**src/rtl/dprintf_4_arbiter_if.sv**
```systemverilog
// rtl/dprintf_4_arbiter_if.sv - requester/downstream signal bundle for dprintf_4_arbiter
// master drives requests and ack_out; slave is the arbiter.
interface dprintf_4_arbiter_if #(
  parameter int ID_W = 2
);
  localparam int NUM_REQ = 2 ** ID_W;

  logic [NUM_REQ-1:0]    req_in__valid;
  logic [16*NUM_REQ-1:0] req_in__address;
  logic [64*NUM_REQ-1:0] req_in__data_0;
  logic [64*NUM_REQ-1:0] req_in__data_1;
  logic [64*NUM_REQ-1:0] req_in__data_2;
  logic [64*NUM_REQ-1:0] req_in__data_3;
  logic [NUM_REQ-1:0]    req_in__ack;
  logic                  req_out__valid;
  logic [15:0]           req_out__address;
  logic [63:0]           req_out__data_0;
  logic [63:0]           req_out__data_1;
  logic [63:0]           req_out__data_2;
  logic [63:0]           req_out__data_3;
  logic                  ack_out;
  logic [ID_W-1:0]       grant_id;
  logic                  busy;

  modport master (
    output req_in__valid, req_in__address,
    output req_in__data_0, req_in__data_1, req_in__data_2, req_in__data_3,
    output ack_out,
    input  req_in__ack, req_out__valid, req_out__address,
    input  req_out__data_0, req_out__data_1, req_out__data_2, req_out__data_3,
    input  grant_id, busy
  );

  modport slave (
    input  req_in__valid, req_in__address,
    input  req_in__data_0, req_in__data_1, req_in__data_2, req_in__data_3,
    input  ack_out,
    output req_in__ack, req_out__valid, req_out__address,
    output req_out__data_0, req_out__data_1, req_out__data_2, req_out__data_3,
    output grant_id, busy
  );
endinterface

```
**src/rtl/dprintf_4_arbiter.sv**
```systemverilog
// rtl/dprintf_4_arbiter.sv - round-robin arbiter sharing one dprintf_4 request channel
// Define DPRINTF_ARB_PIPELINE_EN to capture the next winner on the ack_out edge (zero bubble).
module dprintf_4_arbiter #(
  parameter int ID_W = 2
) (
  input  logic               clk,
  input  logic               reset,
  dprintf_4_arbiter_if.slave bus
);
  localparam int NUM_REQ = 2 ** ID_W;

  typedef enum logic {IDLE, ISSUE} state_t;

  state_t             state_q, state_d;
  logic [ID_W-1:0]    last_grant_q, last_grant_d;
  logic [ID_W-1:0]    grant_id_q, grant_id_d;
  logic [NUM_REQ-1:0] ack_q, ack_d;
  logic [15:0]        addr_q, addr_d;
  logic [63:0]        data0_q, data0_d;
  logic [63:0]        data1_q, data1_d;
  logic [63:0]        data2_q, data2_d;
  logic [63:0]        data3_q, data3_d;

  logic [NUM_REQ-1:0] eligible;
  logic               win_found;
  logic [ID_W-1:0]    win_id;
  logic [ID_W-1:0]    cand;
  logic               capture;

  // A requester acked this cycle still shows valid; masking it prevents a double grant.
  always_comb begin
    eligible  = bus.req_in__valid & ~ack_q;
    win_found = 1'b0;
    win_id    = '0;
    cand      = '0;
    for (int k = 1; k <= NUM_REQ; k++) begin
      cand = last_grant_q + ID_W'(k);
      if (!win_found && eligible[cand]) begin
        win_found = 1'b1;
        win_id    = cand;
      end
    end
  end

  always_comb begin
    state_d      = state_q;
    last_grant_d = last_grant_q;
    grant_id_d   = grant_id_q;
    ack_d        = '0;
    addr_d       = addr_q;
    data0_d      = data0_q;
    data1_d      = data1_q;
    data2_d      = data2_q;
    data3_d      = data3_q;
    capture      = 1'b0;
    case (state_q)
      IDLE: capture = win_found;
      ISSUE: begin
        if (bus.ack_out) begin
`ifdef DPRINTF_ARB_PIPELINE_EN
          capture = win_found;
`else
          capture = 1'b0;
`endif
          if (!capture) state_d = IDLE;
        end
      end
    endcase
    if (capture) begin
      state_d      = ISSUE;
      last_grant_d = win_id;
      grant_id_d   = win_id;
      ack_d        = NUM_REQ'(1) << win_id;
      addr_d       = bus.req_in__address[16*win_id +: 16];
      data0_d      = bus.req_in__data_0[64*win_id +: 64];
      data1_d      = bus.req_in__data_1[64*win_id +: 64];
      data2_d      = bus.req_in__data_2[64*win_id +: 64];
      data3_d      = bus.req_in__data_3[64*win_id +: 64];
    end
  end

  // last_grant resets to NUM_REQ-1 so requester 0 is searched first.
  always_ff @(posedge clk) begin
    if (reset) begin
      state_q      <= IDLE;
      last_grant_q <= '1;
      grant_id_q   <= '0;
      ack_q        <= '0;
      addr_q       <= '0;
      data0_q      <= '0;
      data1_q      <= '0;
      data2_q      <= '0;
      data3_q      <= '0;
    end else begin
      state_q      <= state_d;
      last_grant_q <= last_grant_d;
      grant_id_q   <= grant_id_d;
      ack_q        <= ack_d;
      addr_q       <= addr_d;
      data0_q      <= data0_d;
      data1_q      <= data1_d;
      data2_q      <= data2_d;
      data3_q      <= data3_d;
    end
  end

  assign bus.req_in__ack      = ack_q;
  assign bus.req_out__valid   = (state_q == ISSUE);
  assign bus.busy             = (state_q == ISSUE);
  assign bus.req_out__address = addr_q;
  assign bus.req_out__data_0  = data0_q;
  assign bus.req_out__data_1  = data1_q;
  assign bus.req_out__data_2  = data2_q;
  assign bus.req_out__data_3  = data3_q;
  assign bus.grant_id         = grant_id_q;
endmodule

```
**src/flat_wrapper.sv**
```systemverilog
// flat-port wrapper written by rule: the top's interface ports become plain ports
module dprintf_4_arbiter_flat 
#(
  parameter int ID_W = 2
)
  (clk, reset, bus_req_in__valid, bus_req_in__address, bus_req_in__data_0, bus_req_in__data_1, bus_req_in__data_2, bus_req_in__data_3, bus_ack_out, bus_req_in__ack, bus_req_out__valid, bus_req_out__address, bus_req_out__data_0, bus_req_out__data_1, bus_req_out__data_2, bus_req_out__data_3, bus_grant_id, bus_busy);
  dprintf_4_arbiter_if #(.ID_W(ID_W)) bus_i ();
  input  logic clk;
  input  logic reset;
  input wire logic [$bits(bus_i.req_in__valid)-1:0] bus_req_in__valid;
  input wire logic [$bits(bus_i.req_in__address)-1:0] bus_req_in__address;
  input wire logic [$bits(bus_i.req_in__data_0)-1:0] bus_req_in__data_0;
  input wire logic [$bits(bus_i.req_in__data_1)-1:0] bus_req_in__data_1;
  input wire logic [$bits(bus_i.req_in__data_2)-1:0] bus_req_in__data_2;
  input wire logic [$bits(bus_i.req_in__data_3)-1:0] bus_req_in__data_3;
  input wire logic [$bits(bus_i.ack_out)-1:0] bus_ack_out;
  output wire logic [$bits(bus_i.req_in__ack)-1:0] bus_req_in__ack;
  output wire logic [$bits(bus_i.req_out__valid)-1:0] bus_req_out__valid;
  output wire logic [$bits(bus_i.req_out__address)-1:0] bus_req_out__address;
  output wire logic [$bits(bus_i.req_out__data_0)-1:0] bus_req_out__data_0;
  output wire logic [$bits(bus_i.req_out__data_1)-1:0] bus_req_out__data_1;
  output wire logic [$bits(bus_i.req_out__data_2)-1:0] bus_req_out__data_2;
  output wire logic [$bits(bus_i.req_out__data_3)-1:0] bus_req_out__data_3;
  output wire logic [$bits(bus_i.grant_id)-1:0] bus_grant_id;
  output wire logic [$bits(bus_i.busy)-1:0] bus_busy;
  assign bus_i.req_in__valid = bus_req_in__valid;
  assign bus_i.req_in__address = bus_req_in__address;
  assign bus_i.req_in__data_0 = bus_req_in__data_0;
  assign bus_i.req_in__data_1 = bus_req_in__data_1;
  assign bus_i.req_in__data_2 = bus_req_in__data_2;
  assign bus_i.req_in__data_3 = bus_req_in__data_3;
  assign bus_i.ack_out = bus_ack_out;
  assign bus_req_in__ack = bus_i.req_in__ack;
  assign bus_req_out__valid = bus_i.req_out__valid;
  assign bus_req_out__address = bus_i.req_out__address;
  assign bus_req_out__data_0 = bus_i.req_out__data_0;
  assign bus_req_out__data_1 = bus_i.req_out__data_1;
  assign bus_req_out__data_2 = bus_i.req_out__data_2;
  assign bus_req_out__data_3 = bus_i.req_out__data_3;
  assign bus_grant_id = bus_i.grant_id;
  assign bus_busy = bus_i.busy;
  dprintf_4_arbiter #(.ID_W(ID_W)) u_core (.clk(clk), .reset(reset), .bus(bus_i));
endmodule
```
**config.mk**
```make
export PLATFORM = asap7
export DESIGN_NAME = dprintf_4_arbiter_flat
export DESIGN_NICKNAME = d
export VERILOG_FILES = /design/src/rtl/dprintf_4_arbiter_if.sv /design/src/rtl/dprintf_4_arbiter.sv /design/src/flat_wrapper.sv
export SDC_FILE = /design/constraint.sdc
export NUM_CORES = 1
export LEC_CHECK = 0
export BUFFER_PORTS_ARGS = -buffer_cell BUFx2_ASAP7_75t_R
export CORE_AREA = 3 3 43.6 43.8
export CORNER = BC
export DETAILED_ROUTE_END_ITERATION = 8
export DIE_AREA = 0 0 46.6 46.8
export SYNTH_ARGS = -nofsm -noshare
export SYNTH_HDL_FRONTEND = slang
export SYNTH_SLANG_ARGS = --single-unit
```
**constraint.sdc**
```tcl
# times in ps, capacitances in fF
create_clock -name clk -period 552 [get_ports clk]
set_input_delay 110.4 -clock clk [delete_from_list [all_inputs] [get_ports clk]]
set_output_delay 110.4 -clock clk [all_outputs]
set_load 2 [all_outputs]
```
# After elaboration in Yosys (flattened, before gate mapping)
# Cells that the tools add are included.
# word_totals
output_inout_bits	280
wordCells	53
in_bits	1095
regBits	281
# op_classes
mux	20
add_sub_neg	3
reduce_logical	7
n_lt_le_gt_ge	4
bitwise_logic	4
shift	6
# op_table
op	count
variable part select 256 x 9 -> 64 bit	4
variable part select 64 x 7 -> 16 bit	1
< comparator 2 x 3 -> 1 bit (second input constant)	4
two-way mux 1 bit	11
binary-select mux 1 bit (select 2 bit)	4
two-way mux 2 bit	4
adder 2 bit (second input constant)	2
AND 4 bit	1
NOT 4 bit	1
left shift 1 x 2 -> 4 bit (first input constant)	1
logical AND 1 bit	3
logical NOT 1 bit	3
adder 2 x 1 -> 2 bit (second input constant)	1
NOT 1 bit	2
case mux 1 bit (2 select lines)	1
OR reduction 2 bit	1

# Depth between registers and ports, before layout
# Gate-level depths: netlist (run 1).
# logic_depth
depth_word	17
mapped_depth	9
depth_no_buf	6

# Worst setup path before layout (run 1)
# No wires, ideal clock.
# synth_timing
path_type	input-to-reg
start	input port bus_req_in__valid[2]
end	register u_core.data0_q[36] (netlist: u_core.bus.req_out__data_0[36])
slack_ps	259.6
n_path_buf	3
required_time_ps	542.0
setup_time_ps	10.0
cell_stages	8
arrival_time_ps	282.4
path_cell_list	AO22x1 -> OA221x2 -> NOR2x1 -> BUFx3 -> AND2x2 -> BUFx2 -> BUFx2 -> AO222x2
# synth_between
elab_chain_len	14
elab_cells_between_ends	25
classes_between	1 x shift; 17 x mux; 1 x bitwise; 6 x reduce/logical
# synth_rtl
element	line	source
start: declaration	flat_wrapper.sv:10	input wire logic [$bits(bus_i.req_in__valid)-1:0] bus_req_in__valid;
AND 4 bit (*)	dprintf_4_arbiter.sv:32	eligible = bus.req_in__valid & ~ack_q;
binary-select mux 1 bit (select 2 bit)	dprintf_4_arbiter.sv:38	if (!win_found && eligible[cand]) begin
two-way mux 1 bit (not written as such)	dprintf_4_arbiter.sv:38	
two-way mux 1 bit	dprintf_4_arbiter.sv:38	
logical NOT 1 bit	dprintf_4_arbiter.sv:38	
logical AND 1 bit	dprintf_4_arbiter.sv:38	
two-way mux 1 bit	dprintf_4_arbiter.sv:38	
logical NOT 1 bit	dprintf_4_arbiter.sv:38	
logical AND 1 bit	dprintf_4_arbiter.sv:38	
two-way mux 1 bit	dprintf_4_arbiter.sv:38	
logical NOT 1 bit	dprintf_4_arbiter.sv:38	
logical AND 1 bit	dprintf_4_arbiter.sv:38	
two-way mux 2 bit / two-way mux 1 bit (equally long branches)	dprintf_4_arbiter.sv:38	
variable part select 256 x 9 -> 64 bit / case mux 1 bit (2 select lines) (equally long branches)	dprintf_4_arbiter.sv:75, dprintf_4_arbiter.sv:56	
end signal: assignment	dprintf_4_arbiter.sv:100	data0_q <= data0_d;
end: declaration	dprintf_4_arbiter.sv:19	logic [63:0] data0_q, data0_d;
# Mark *: on every way between the ends. The rest lies on a longest branch, timed or not. The select of a mux whose other input is x is not followed.
# A chain may end at the register's enable or synchronous reset.

# Worst setup path after layout (run 1)
# layout_timing
start	register u_core.ack_q[3] (netlist: u_core.bus.req_in__ack[3])
end	register u_core.data2_q[8] (netlist: u_core.bus.req_out__data_2[8])
# layout_between
elab_chain_len	15
elab_cells_between_ends	26
classes_between	1 x shift; 17 x mux; 2 x bitwise; 6 x reduce/logical
# layout_rtl
element	line	source
start: declaration	dprintf_4_arbiter.sv:17	logic [NUM_REQ-1:0] ack_q, ack_d;
start signal: assignment	dprintf_4_arbiter.sv:98	ack_q <= ack_d;
NOT 4 bit (*)	dprintf_4_arbiter.sv:32	
AND 4 bit (*)	dprintf_4_arbiter.sv:32	
binary-select mux 1 bit (select 2 bit)	dprintf_4_arbiter.sv:38	
two-way mux 1 bit (not written as such)	dprintf_4_arbiter.sv:38	
two-way mux 1 bit	dprintf_4_arbiter.sv:38	
logical NOT 1 bit	dprintf_4_arbiter.sv:38	
logical AND 1 bit	dprintf_4_arbiter.sv:38	
two-way mux 1 bit	dprintf_4_arbiter.sv:38	
logical NOT 1 bit	dprintf_4_arbiter.sv:38	
logical AND 1 bit	dprintf_4_arbiter.sv:38	
two-way mux 1 bit	dprintf_4_arbiter.sv:38	
logical NOT 1 bit	dprintf_4_arbiter.sv:38	
logical AND 1 bit	dprintf_4_arbiter.sv:38	
two-way mux 2 bit / two-way mux 1 bit (equally long branches)	dprintf_4_arbiter.sv:38	
variable part select 256 x 9 -> 64 bit / case mux 1 bit (2 select lines) (equally long branches)	dprintf_4_arbiter.sv:77, dprintf_4_arbiter.sv:56	
end signal: assignment	dprintf_4_arbiter.sv:102	data2_q <= data2_d;
end: declaration	dprintf_4_arbiter.sv:21	logic [63:0] data2_q, data2_d;
# Marks and branches as above.

==> results of run 1 <==
-- power by group through the flow --
stage          logic, W  registers (W)  clock network, W
2_1_floorplan   0.00142        0.00111                 0
3_3_place_gp    0.00205        0.00111                 0
3_5_place_dp    0.00206        0.00111                 0
4_1_cts         0.00206        0.00108          0.000770
5_1_grt         0.00215        0.00109          0.000792
6_report        0.00204        0.00108          0.000763
-- cells in the final DEF (no fill, tap or decap), types with 3 or more instances in the layout --
cell type | netlist | layout
AO221x1 | 113 | 113
NAND2x1 | 5 | 5
AO222x2 | 129 | 129
INVx1 | 284 | 283
AND3x1 | 150 | 149
AND2x2 | 597 | 594
BUFx8 | 0 | 3
BUFx6f | 3 | 17
AO21x1 | 351 | 351
BUFx16f | 0 | 17
DFFHQNx1 | 281 | 281
AND2x4 | 0 | 3
BUFx2 | 225 | 1374
BUFx12 | 0 | 5
AO32x1 | 30 | 30
BUFx3 | 16 | 45
OA211x2 | 33 | 33
OA21x2 | 230 | 230
-- stage by stage --
step | util, % | std cells | setup slack (ps)
2_1_floorplan | - | 2465 | 259.6
3_3_place_gp | 23.17 | 4029 | 108.2
3_5_place_dp | 23.17 | 4029 | 102.1
4_1_cts | 23.72 | 4063 | 155.0
5_1_grt | 23.74 | 4064 | 120.8
6_report | 23.74 | 4064 | 137.5
-- cell usage after synthesis --
cell type,instances
AND2x2,597
AO21x1,351
INVx1,284
DFFHQNx1,281
OA21x2,230
BUFx2,225
AND3x1,150
AO222x2,129
AO221x1,113
OA211x2,33
AO32x1,30
BUFx3,16
NAND2x1,5
BUFx4f,4
BUFx6f,3
AO22x1,2
NOR2x1,2
OA221x2,2
OAI21x1,2
AO31x2,1
AOI22x1,1
NAND3x1,1
OR2x2,1
OR3x1,1
OR4x1,1
-- area by class of cell --
type	instances	area, um2	share of cell area [%]
clock buffer	28	7.932	2.034
inverter	284	12.45	3.193
sequential	281	81.94	21.01
clock inverter	6	1.137	0.2916
tap	376	10.96	2.811
multi-input combinational	1652	168.7	43.25
timing repair buffer	1437	106.9	27.41
-- tightest hold or removal path: cells and delay by family (launching register included) --
kind	cells	cell delay, ps
flops	1	38
simple gates	2	17
-- path summary, 6_finish.rpt --
kind | startpoint | end | slack, ps | cells after the start
max | u_core.bus.req_in__ack[3]$_SDFF_PP0_ | u_core.bus.req_out__data_2[8]$_SDFFE_PP0P_ | 137 | 6
min | u_core.bus.req_out__data_3[50]$_SDFFE_PP0P_ | u_core.bus.req_out__data_3[50]$_SDFFE_PP0P_ | 43 | 2
max reg2reg | u_core.bus.req_in__ack[3]$_SDFF_PP0_ | u_core.bus.req_out__data_2[8]$_SDFFE_PP0P_ | 137 | 6
min reg2reg | u_core.bus.req_out__data_3[50]$_SDFFE_PP0P_ | u_core.bus.req_out__data_3[50]$_SDFFE_PP0P_ | 43 | 2
-- logic make-up after synthesis --
logic type	Yosys count	share of synthesized area (%)
flip-flops	281	29.12
AO/OA/AOI/OAI	894	36.22
buffers and inverters	532	11.06
AND/OR/NAND/NOR	758	23.60
-- flip-flops by register name (all words and copies together) (netlist names) --
| signal | cells |
|---|---|
| u_core.bus.grant_id | 2 |
| u_core.bus.req_out__data_2 | 64 |
| u_core.bus.busy | 1 |
| u_core.bus.req_out__address | 16 |
| u_core.last_grant_q | 2 |
| u_core.bus.req_out__data_0 | 64 |
| u_core.bus.req_out__data_3 | 64 |
| u_core.bus.req_in__ack | 4 |
| u_core.bus.req_out__data_1 | 64 |
-- routing by layer --
metal	part of all wire [%]	GRT usage, %	wire length, um	up-vias
M7	0	0	0	-
M6	0.32	0.3096	65	8
M5	14	8.679	2890	20
M4	21	10.68	4303	961
M3	37	16.91	7558	3116
M2	28	17.00	5623	15800
M1	-	-	-	11060
==> metrics.txt, run 1 <==
status complete, no violations; Root Buffer BUFx8; WS Path Type flip-flop to flip-flop; FP Rows 150; Final Cycle Share 75.09%; WP data required 623 ps; Non-Filler Cell Area, Final 390.0 um2; DR vias between 30000 and 40000; internal power ~0.0025 W; Fmax achieved 2413 MHz; CTS sink cnt 281; CTS tree done; # hold bufs at CTS 0; slowest stage cell, crit path DFFHQNx1; Nets 4770; share of layout cells above drive strength 1 66.89%; Switching Share 36.51%; worst min path class flip-flop to flip-flop; Max-Cap Viols 0; Yosys warnings 1; Initial Util around 17%; Top delay family on crit path compound AO/OA/AOI/OAI gates; slowest stage delay, CP between 50 and 60 ps; Setup-failing EPs final 0; drt drc 0; Reg power frac 27.8%; clock share of power between 15 and 20%; RSZ-0062 raised after global routing false; first-pass detailed-route iteration total 7; max-slew violation count 0; Final min period between 400 and 500 ps; Detail Route Antenna Nets 0; Post-Syn Instances around 2500; sw power 0.001420 W; Yosys reg bits 281; diode count 0; pwr/cell area 9972 nW/um2; Avg Cell Area, Syn around 0.11 um2; worst clock skew 15.37 ps; Final Hold Fails 0; CP Cell Sequence AO22x1, OA221x2, NOR2x2, AND2x4, BUFx6f, AO222x2; Cell Area, Synth 281.4 um2; startpoint class of the critical path flip-flop; total global-route track usage 10.58%; Area Overhead vs Synth 38.60%; Placer Congestion 0.6404; post-CTS setup buffer count 0; pin count of the biggest net entering global routing 114; crit path DAT roughly 490 ps; Core ar. 1642 um2; CTS Buffer Depth 3; CP Buf/Inv Count 1; wire per inst a little over 5 um; Clock Latency Late Sink slightly above 80 ps; worst vdd ir about 2700 uV; post-synthesis cell type count 25; Setup TNS Final 0 ps; PortBufs 1374; Max FO, Critical Path 73; worst hold slack approximately 43 ps; CTS Buf Count 19; Fill cells 7400; vias in the first global route 27630; Yosys top cell by area DFFHQNx1; H-Tree Depth 1; Die Area 2181 um2; placed cell area 380.6 um2; post-DR vias/cell 7.619; IO Count 1375; dpl hpwl 17660 um; Die Span Y 46.80 um; Slew HR 11.15%; first-pass GRT wire length 25500 um; synthesized net count 3560; Comb pwr share 52.6%; die width 46.60 um; total grt overflow 0; P_leak 254.9 nW; CP Capture Type flip-flop; clock transition at the registers of the reported paths between 15 and 20 ps; Least-Margin Pin Slew 284.3 ps; Pwr Total 0.003889 W; Synth area leaders DFFHQNx1 29%, AND2x2 19%, AO21x1 11%; total wire length between 20000 and 25000 um; # resized after CTS 0; sequential fraction of the synthesis area 29.12%; DR iter-0 viols between 700 and 800; share of the synthesized area in the top cell type 29.12%
Power figures use the tool's default switching activity.
==> run 2, diff against run 1 <==
==> constraint.sdc (replaced) <==
# times in ps, capacitances in fF
create_clock -name clk -period 365 [get_ports clk]
set_input_delay 73 -clock clk [delete_from_list [all_inputs] [get_ports clk]]
set_output_delay 73 -clock clk [all_outputs]
set_load 2 [all_outputs]
==> metrics.txt, run 2 (synthesis gave the netlist of run 1 again) <==
CTS Buffer Depth 3 (unchanged); Initial Util 17.13% (unchanged); max-slew violation count 0 (unchanged); DR iter-0 viols 713 (-1.5%); Setup-failing EPs final 0 (unchanged); WP data required 292 ps (-331 ps); worst min path class input pin to flip-flop; WS Path Type flip-flop to primary output; drt drc 0 (unchanged); Fill cells 7449 (+0.66%); dpl hpwl 17960 um (+1.7%); slowest stage cell, crit path DFFHQNx1; RSZ-0062 raised after global routing false; CTS tree done; DRT M2 WL 5882 um (+4.6%); Slew HR 55.42% (+44 points); Setup TNS Final 0 ps (unchanged); total grt overflow 0 (unchanged); startpoint class of the critical path flip-flop; Detail Route Antenna Nets 0 (unchanged); Clock Latency Late Sink 75 ps (-6 ps); M3 routed WL 7659 um (+1.3%); die width 46.60 um (unchanged); # resized after CTS 0 (unchanged); setup ws final 61.28 ps (-76.21 ps); worst clock skew 9.221 ps (-6.144 ps); FP Rows 150 (unchanged); share of layout cells above drive strength 1 67.09% (+0.20 points); crit path DAT 231 ps (-255 ps); clock transition at the registers of the reported paths 12 ps (-4 ps); post-DR vias/cell 7.650 (+0.41%); M4 WL 3977 um (-7.6%); crit path launch u_core.bus.busy$_SDFF_PP0_; # hold bufs at CTS 0 (unchanged); Final Hold Fails 0 (unchanged); Die Area 2181 um2 (unchanged); Core ar. 1642 um2 (unchanged); most common cell after layout, fill and taps aside BUFx2; Final min period a little over 300 ps; post-CTS setup buffer count 0 (unchanged); pwr/cell area 14890 nW/um2 (+49%); IO Count 1375 (unchanged); diode count 0 (unchanged); P_leak 256.9 nW (+0.77%); Placer Congestion 0.6406 (about the same); Fmax achieved 3293 MHz; total wire length 20460 um (about the same); Placed Cells 4054 (+0.62%); total global-route track usage 10.59% (about the same); Least-Margin Pin Slew 142.7 ps (-141.7 ps); first-pass detailed-route iteration total 4 (-3); most used cells in the layout excluding fill and tap cells 1375 x BUFx2, 594 x AND2x2, 351 x AO21x1; Placement Setup Slack 52.04 ps (-50.01 ps); H-Tree Depth 1 (unchanged); CTS Buf Count 19 (unchanged); Die Span Y 46.80 um (unchanged); worst hold slack 19.58 ps (-23.38 ps); worst vdd ir 4548 uV (+66%); CP Capture Type primary output; launch point of the worst reg-to-reg path u_core.bus.req_in__ack[1]$_SDFF_PP0_; PortBufs 1374 (unchanged); status complete, no violations; Max-Cap Viols 0 (unchanged); vias in the first global route 27650 (+0.083%); wire per inst 5.007 um (-0.47%); pin count of the biggest net entering global routing 74 (-35%); slowest stage delay, CP 60 ps (+4 ps); first-pass GRT wire length 25460 um (-0.13%); Max FO, Critical Path 33 (-55%); Hold Path Origin bus_ack_out; DR vias 31260 (+0.96%); Nets 4794 (+0.50%); Root Buffer BUFx8; Area Overhead vs Synth 39.29%; CTS sink cnt 281 (unchanged); Final Cycle Share between 80% and 90%; Finished Layout Cells 4086 (+0.54%); CP Cell Sequence BUFx3, INVx1, BUFx2
run 2: cell types whose count changed in the layout (fill, tap and decap cells not counted):
cell          change
INVx3             +2
BUFx2             +1
INVx6             -1
BUFx4f            +1
BUFx12            -2
BUFx3             +9
BUFx6f           +16
INVx8             -1
INVx5             -1
BUFx16f           -1
CKINVDCx6p67      -1
run 2: worst paths after layout:
check,end,slack (ps),cells after the start
hold / removal,u_core.bus.busy$_SDFF_PP0_,20,3
setup / recovery,bus_req_out__valid,61,3
hold reg to reg,u_core.bus.req_out__data_3[50]$_SDFFE_PP0P_,44,2
setup reg to reg,u_core.bus.req_out__data_2[28]$_SDFFE_PP0P_,72,8
run 2: where the power goes:
| part | switching (W) | total [W] | internal, W |
|---|---|---|---|
| Sequential | 0.0000694 | 0.00164 | 0.00157 |
| Clock | 0.000485 | 0.00108 | 0.000597 |
| Combinational | 0.00157 | 0.00311 | 0.00154 |
| Total | 0.00213 | 0.00584 | 0.00371 |
run 2: layout make-up:
cell class                      instances  area, um2  area share (%)
Sequential cell                       281      81.94           20.91
Multi-Input combinational cell       1652      168.7           43.03
Tap cell                              376      10.96           2.797
Clock buffer                           28      7.655           1.953
Inverter                              284      12.45           3.177
Clock inverter                          4     0.5686          0.1451
Timing Repair Buffer                 1461      109.7           27.99
run 2: per-layer routing:
layer	GRT usage [%]	part of all wire [%]	vias up
M1	-	-	11100
M2	17.60	29	16140
M3	17.15	37	2996
M4	9.799	19	980
M5	8.660	14	28
M6	0.2702	0.28	10
M7	0	0.015	-
run 2: critical path: cells and delay by family (launching register included):
kind	cells	cell delay, ps
DFF	1	60
buffers and inverters	3	79
run 2: through the flow:
step	power [W]	util, %	area, um2
6_report	0.005837	23.86	391.9
5_1_grt	0.006045	23.86	391.9
4_1_cts	0.005887	23.86	391.9
3_5_place_dp	0.004818	23.36	383.7
3_3_place_gp	0.004809	23.36	383.7
2_1_floorplan	0.003826	-	281.4
==> run 3, diff against run 2 <==
==> constraint.sdc (replaced) <==
# times in ps, capacitances in fF
create_clock -name clk -period 270 [get_ports clk]
set_input_delay 54 -clock clk [delete_from_list [all_inputs] [get_ports clk]]
set_output_delay 54 -clock clk [all_outputs]
set_load 2 [all_outputs]
==> metrics.txt, run 3 (synthesis gave the netlist of run 1 again) <==
Detail Route Antenna Nets 0 (unchanged); Final Hold Fails 0 (unchanged); launch point of the worst reg-to-reg path u_core.bus.req_in__ack[1]$_SDFF_PP0_; CP Cell Sequence NAND3x1, OA211x2, BUFx3, OAI21x1, BUFx6f, BUFx6f, BUFx12f, AO21x1, AO222x2; FP Rows 150 (unchanged); r2r worst-path depth 9 (+1); CTS sink cnt 281 (unchanged); Setup-failing EPs final 66 (+66); Max-Cap Viols 0 (unchanged); Placed Cells 4135 (+2.0%); crit path DAT 353 ps (+123 ps); crit path launch u_core.bus.req_in__ack[1]$_SDFF_PP0_; Max FO, Critical Path 34 (+3.0%); Root Buffer BUFx8; CP most frequent cell BUFx6f; total wire length 21260 um (+3.9%); Hold Path Origin bus_req_in__data_1[83]; first-pass detailed-route iteration total 4 (unchanged); Setup TNS Final -302.5 ps (-302.5 ps); failing checks negative setup slack; dpl hpwl 18260 um (+1.7%); worst reg2reg path endpoint u_core.bus.req_out__data_3[54]$_SDFFE_PP0P_; total grt overflow 0 (unchanged); CP Capture Type flip-flop; Slew HR 64.27% (+8.9 points); worst min path class input pin to flip-flop; diode count 0 (unchanged); drt drc 0 (unchanged); CTS Buffer Depth 3 (unchanged); M3 global-route usage 18.13% (+0.97 points); Fill cells 7456 (+0.094%); Die Area 2181 um2 (unchanged); H-Tree Depth 1 (unchanged); worst clock skew 14.67 ps (+5.445 ps); GR peak layer M2; Least-Margin Pin Slew 114.3 ps (-28.32 ps); Finished Layout Cells 4600 (+13%); Area Overhead vs Synth 57.30%; WP data required 341 ps (+49 ps); clock share of power 16.2% (-2.3 points); P_leak 296.7 nW (+16%); Placer Congestion 0.6490 (+1.3%); M4 Use GR 9.442% (-0.36 points); slowest stage delay, CP 54 ps (-6 ps); DR vias 34060 (+9.0%); most common cell after layout, fill and taps aside BUFx2; Fmax achieved 3537 MHz; max-slew violation count 0 (unchanged); first-pass GRT wire length 26620 um (+4.5%); Placement Setup Slack -18.76 ps (-70.80 ps); post-DR vias/cell 7.404 (-3.2%); worst vdd ir 5803 uV (+28%); Nets 5308 (+11%); die width 46.60 um (unchanged); clock transition at the registers of the reported paths 16 ps (+4 ps); Switching Share 35.85% (-0.62 points); Die Span Y 46.80 um (unchanged); sw power 0.003078 W (+45%); vias in the first global route 30330 (+9.7%); total global-route track usage 10.92% (+0.34 points); Reg power frac 25.8% (-2.3 points); setup ws final -12.72 ps (-74.00 ps); CP Capture Point u_core.bus.req_out__data_3[54]$_SDFFE_PP0P_; CTS tree done; status finished with violations; pin count of the biggest net entering global routing 58 (-22%); R2R setup slack -13 ps (-84 ps); slowest stage cell, crit path DFFHQNx2; Core ar. 1642 um2 (unchanged); share of layout cells above drive strength 1 71.19% (+4.1 points); CTS Buf Count 19 (unchanged); pwr/cell area 19400 nW/um2 (+30%); Comb pwr share 58.0% (+4.6 points); startpoint class of the critical path flip-flop; most used cells in the layout excluding fill and tap cells 1759 x BUFx2, 569 x AND2x2, 349 x AO21x1; wire per inst 4.622 um (-7.7%); Initial Util 17.13% (unchanged); internal power 0.005507 W (+49%); WS Path Type flip-flop to flip-flop; DR iter-0 viols 692 (-2.9%); Final min period 282.7 ps; IO Count 1375 (unchanged); fin util 26.95% (+3.1 points); M2 Resource Use GR 18.82% (+1.2 points); RSZ-0062 raised after global routing true; Clock Latency Late Sink 81 ps (+6 ps); Final Cycle Share 104.7%; PortBufs 1374 (unchanged)
[run 3: timing repair]
item                                    4_1_cts  5_1_grt
hold endpoints to repair                    193        0
pin swaps                                     9       52
gates resized for setup                      48      115
endpoints found under the setup margin      107      197
hold buffers                                384        0
cloned                                        3       19
setup buffers                                12       17
[run 3: per-stage QoR]
step / instance area [um2] / power (W) / hold slack, ps
finish: 442.6 / 0.008586 / 11.18
global route: 442.6 / 0.008870 / 2.285
CTS: 432.9 / 0.008391 / 0.002186
detailed placement: 393.3 / 0.006719 / 42.82
global placement: 393.3 / 0.006709 / 42.75
floorplan: 281.4 / 0.005172 / 40.90
[run 3: power by group through the flow]
stage               sequential (W)  clock, W  combinational, W
global placement           0.00227         0           0.00444
finish                     0.00221   0.00139           0.00498
CTS                        0.00221   0.00142           0.00476
floorplan                  0.00226         0           0.00291
global route               0.00222   0.00146           0.00519
detailed placement         0.00227         0           0.00445
[run 3: layout make-up]
cell class	instances	area [um2]	area share [%]
timing repair buffer	1975	159.7	36.08
multi-input combinational	1652	170.2	38.44
tap	376	10.96	2.477
inverter	284	12.45	2.813
clock inverter	3	0.3208	0.07247
sequential	281	81.95	18.52
clock buffer	29	7.086	1.601
[run 3: worst min path at each step]
stage | end | slack (ps) | cells past startpoint
after floorplan | u_core.bus.req_out__data_3[50]$_SDFFE_PP0P_ | 41 | 2
after global placement | u_core.bus.req_out__data_3[50]$_SDFFE_PP0P_ | 43 | 2
after detailed placement | u_core.bus.req_out__data_3[50]$_SDFFE_PP0P_ | 43 | 2
after CTS | u_core.bus.req_out__data_1[58]$_SDFFE_PP0P_ | 0.002 | 4
after global routing | u_core.bus.req_out__data_1[5]$_SDFFE_PP0P_ | 2 | 3
final | u_core.bus.req_out__data_1[19]$_SDFFE_PP0P_ | 11 | 3
[run 3: routing by layer]
metal	wire length [um]	part of all wire, %
M2	6157	29
M4	4096	19
M6	3	0.014
M3	8190	39
M5	2809	13
M7	2	0.0094
[run 3: critical path, delay by kind of cell (launching register included)]
| family | cells | cell delay (ps) |
|---|---|---|
| AOI/OAI and AO/OA | 4 | 82 |
| buffers and inverters | 4 | 81 |
| DFF | 1 | 54 |
| and+or+nand+nor | 1 | 19 |
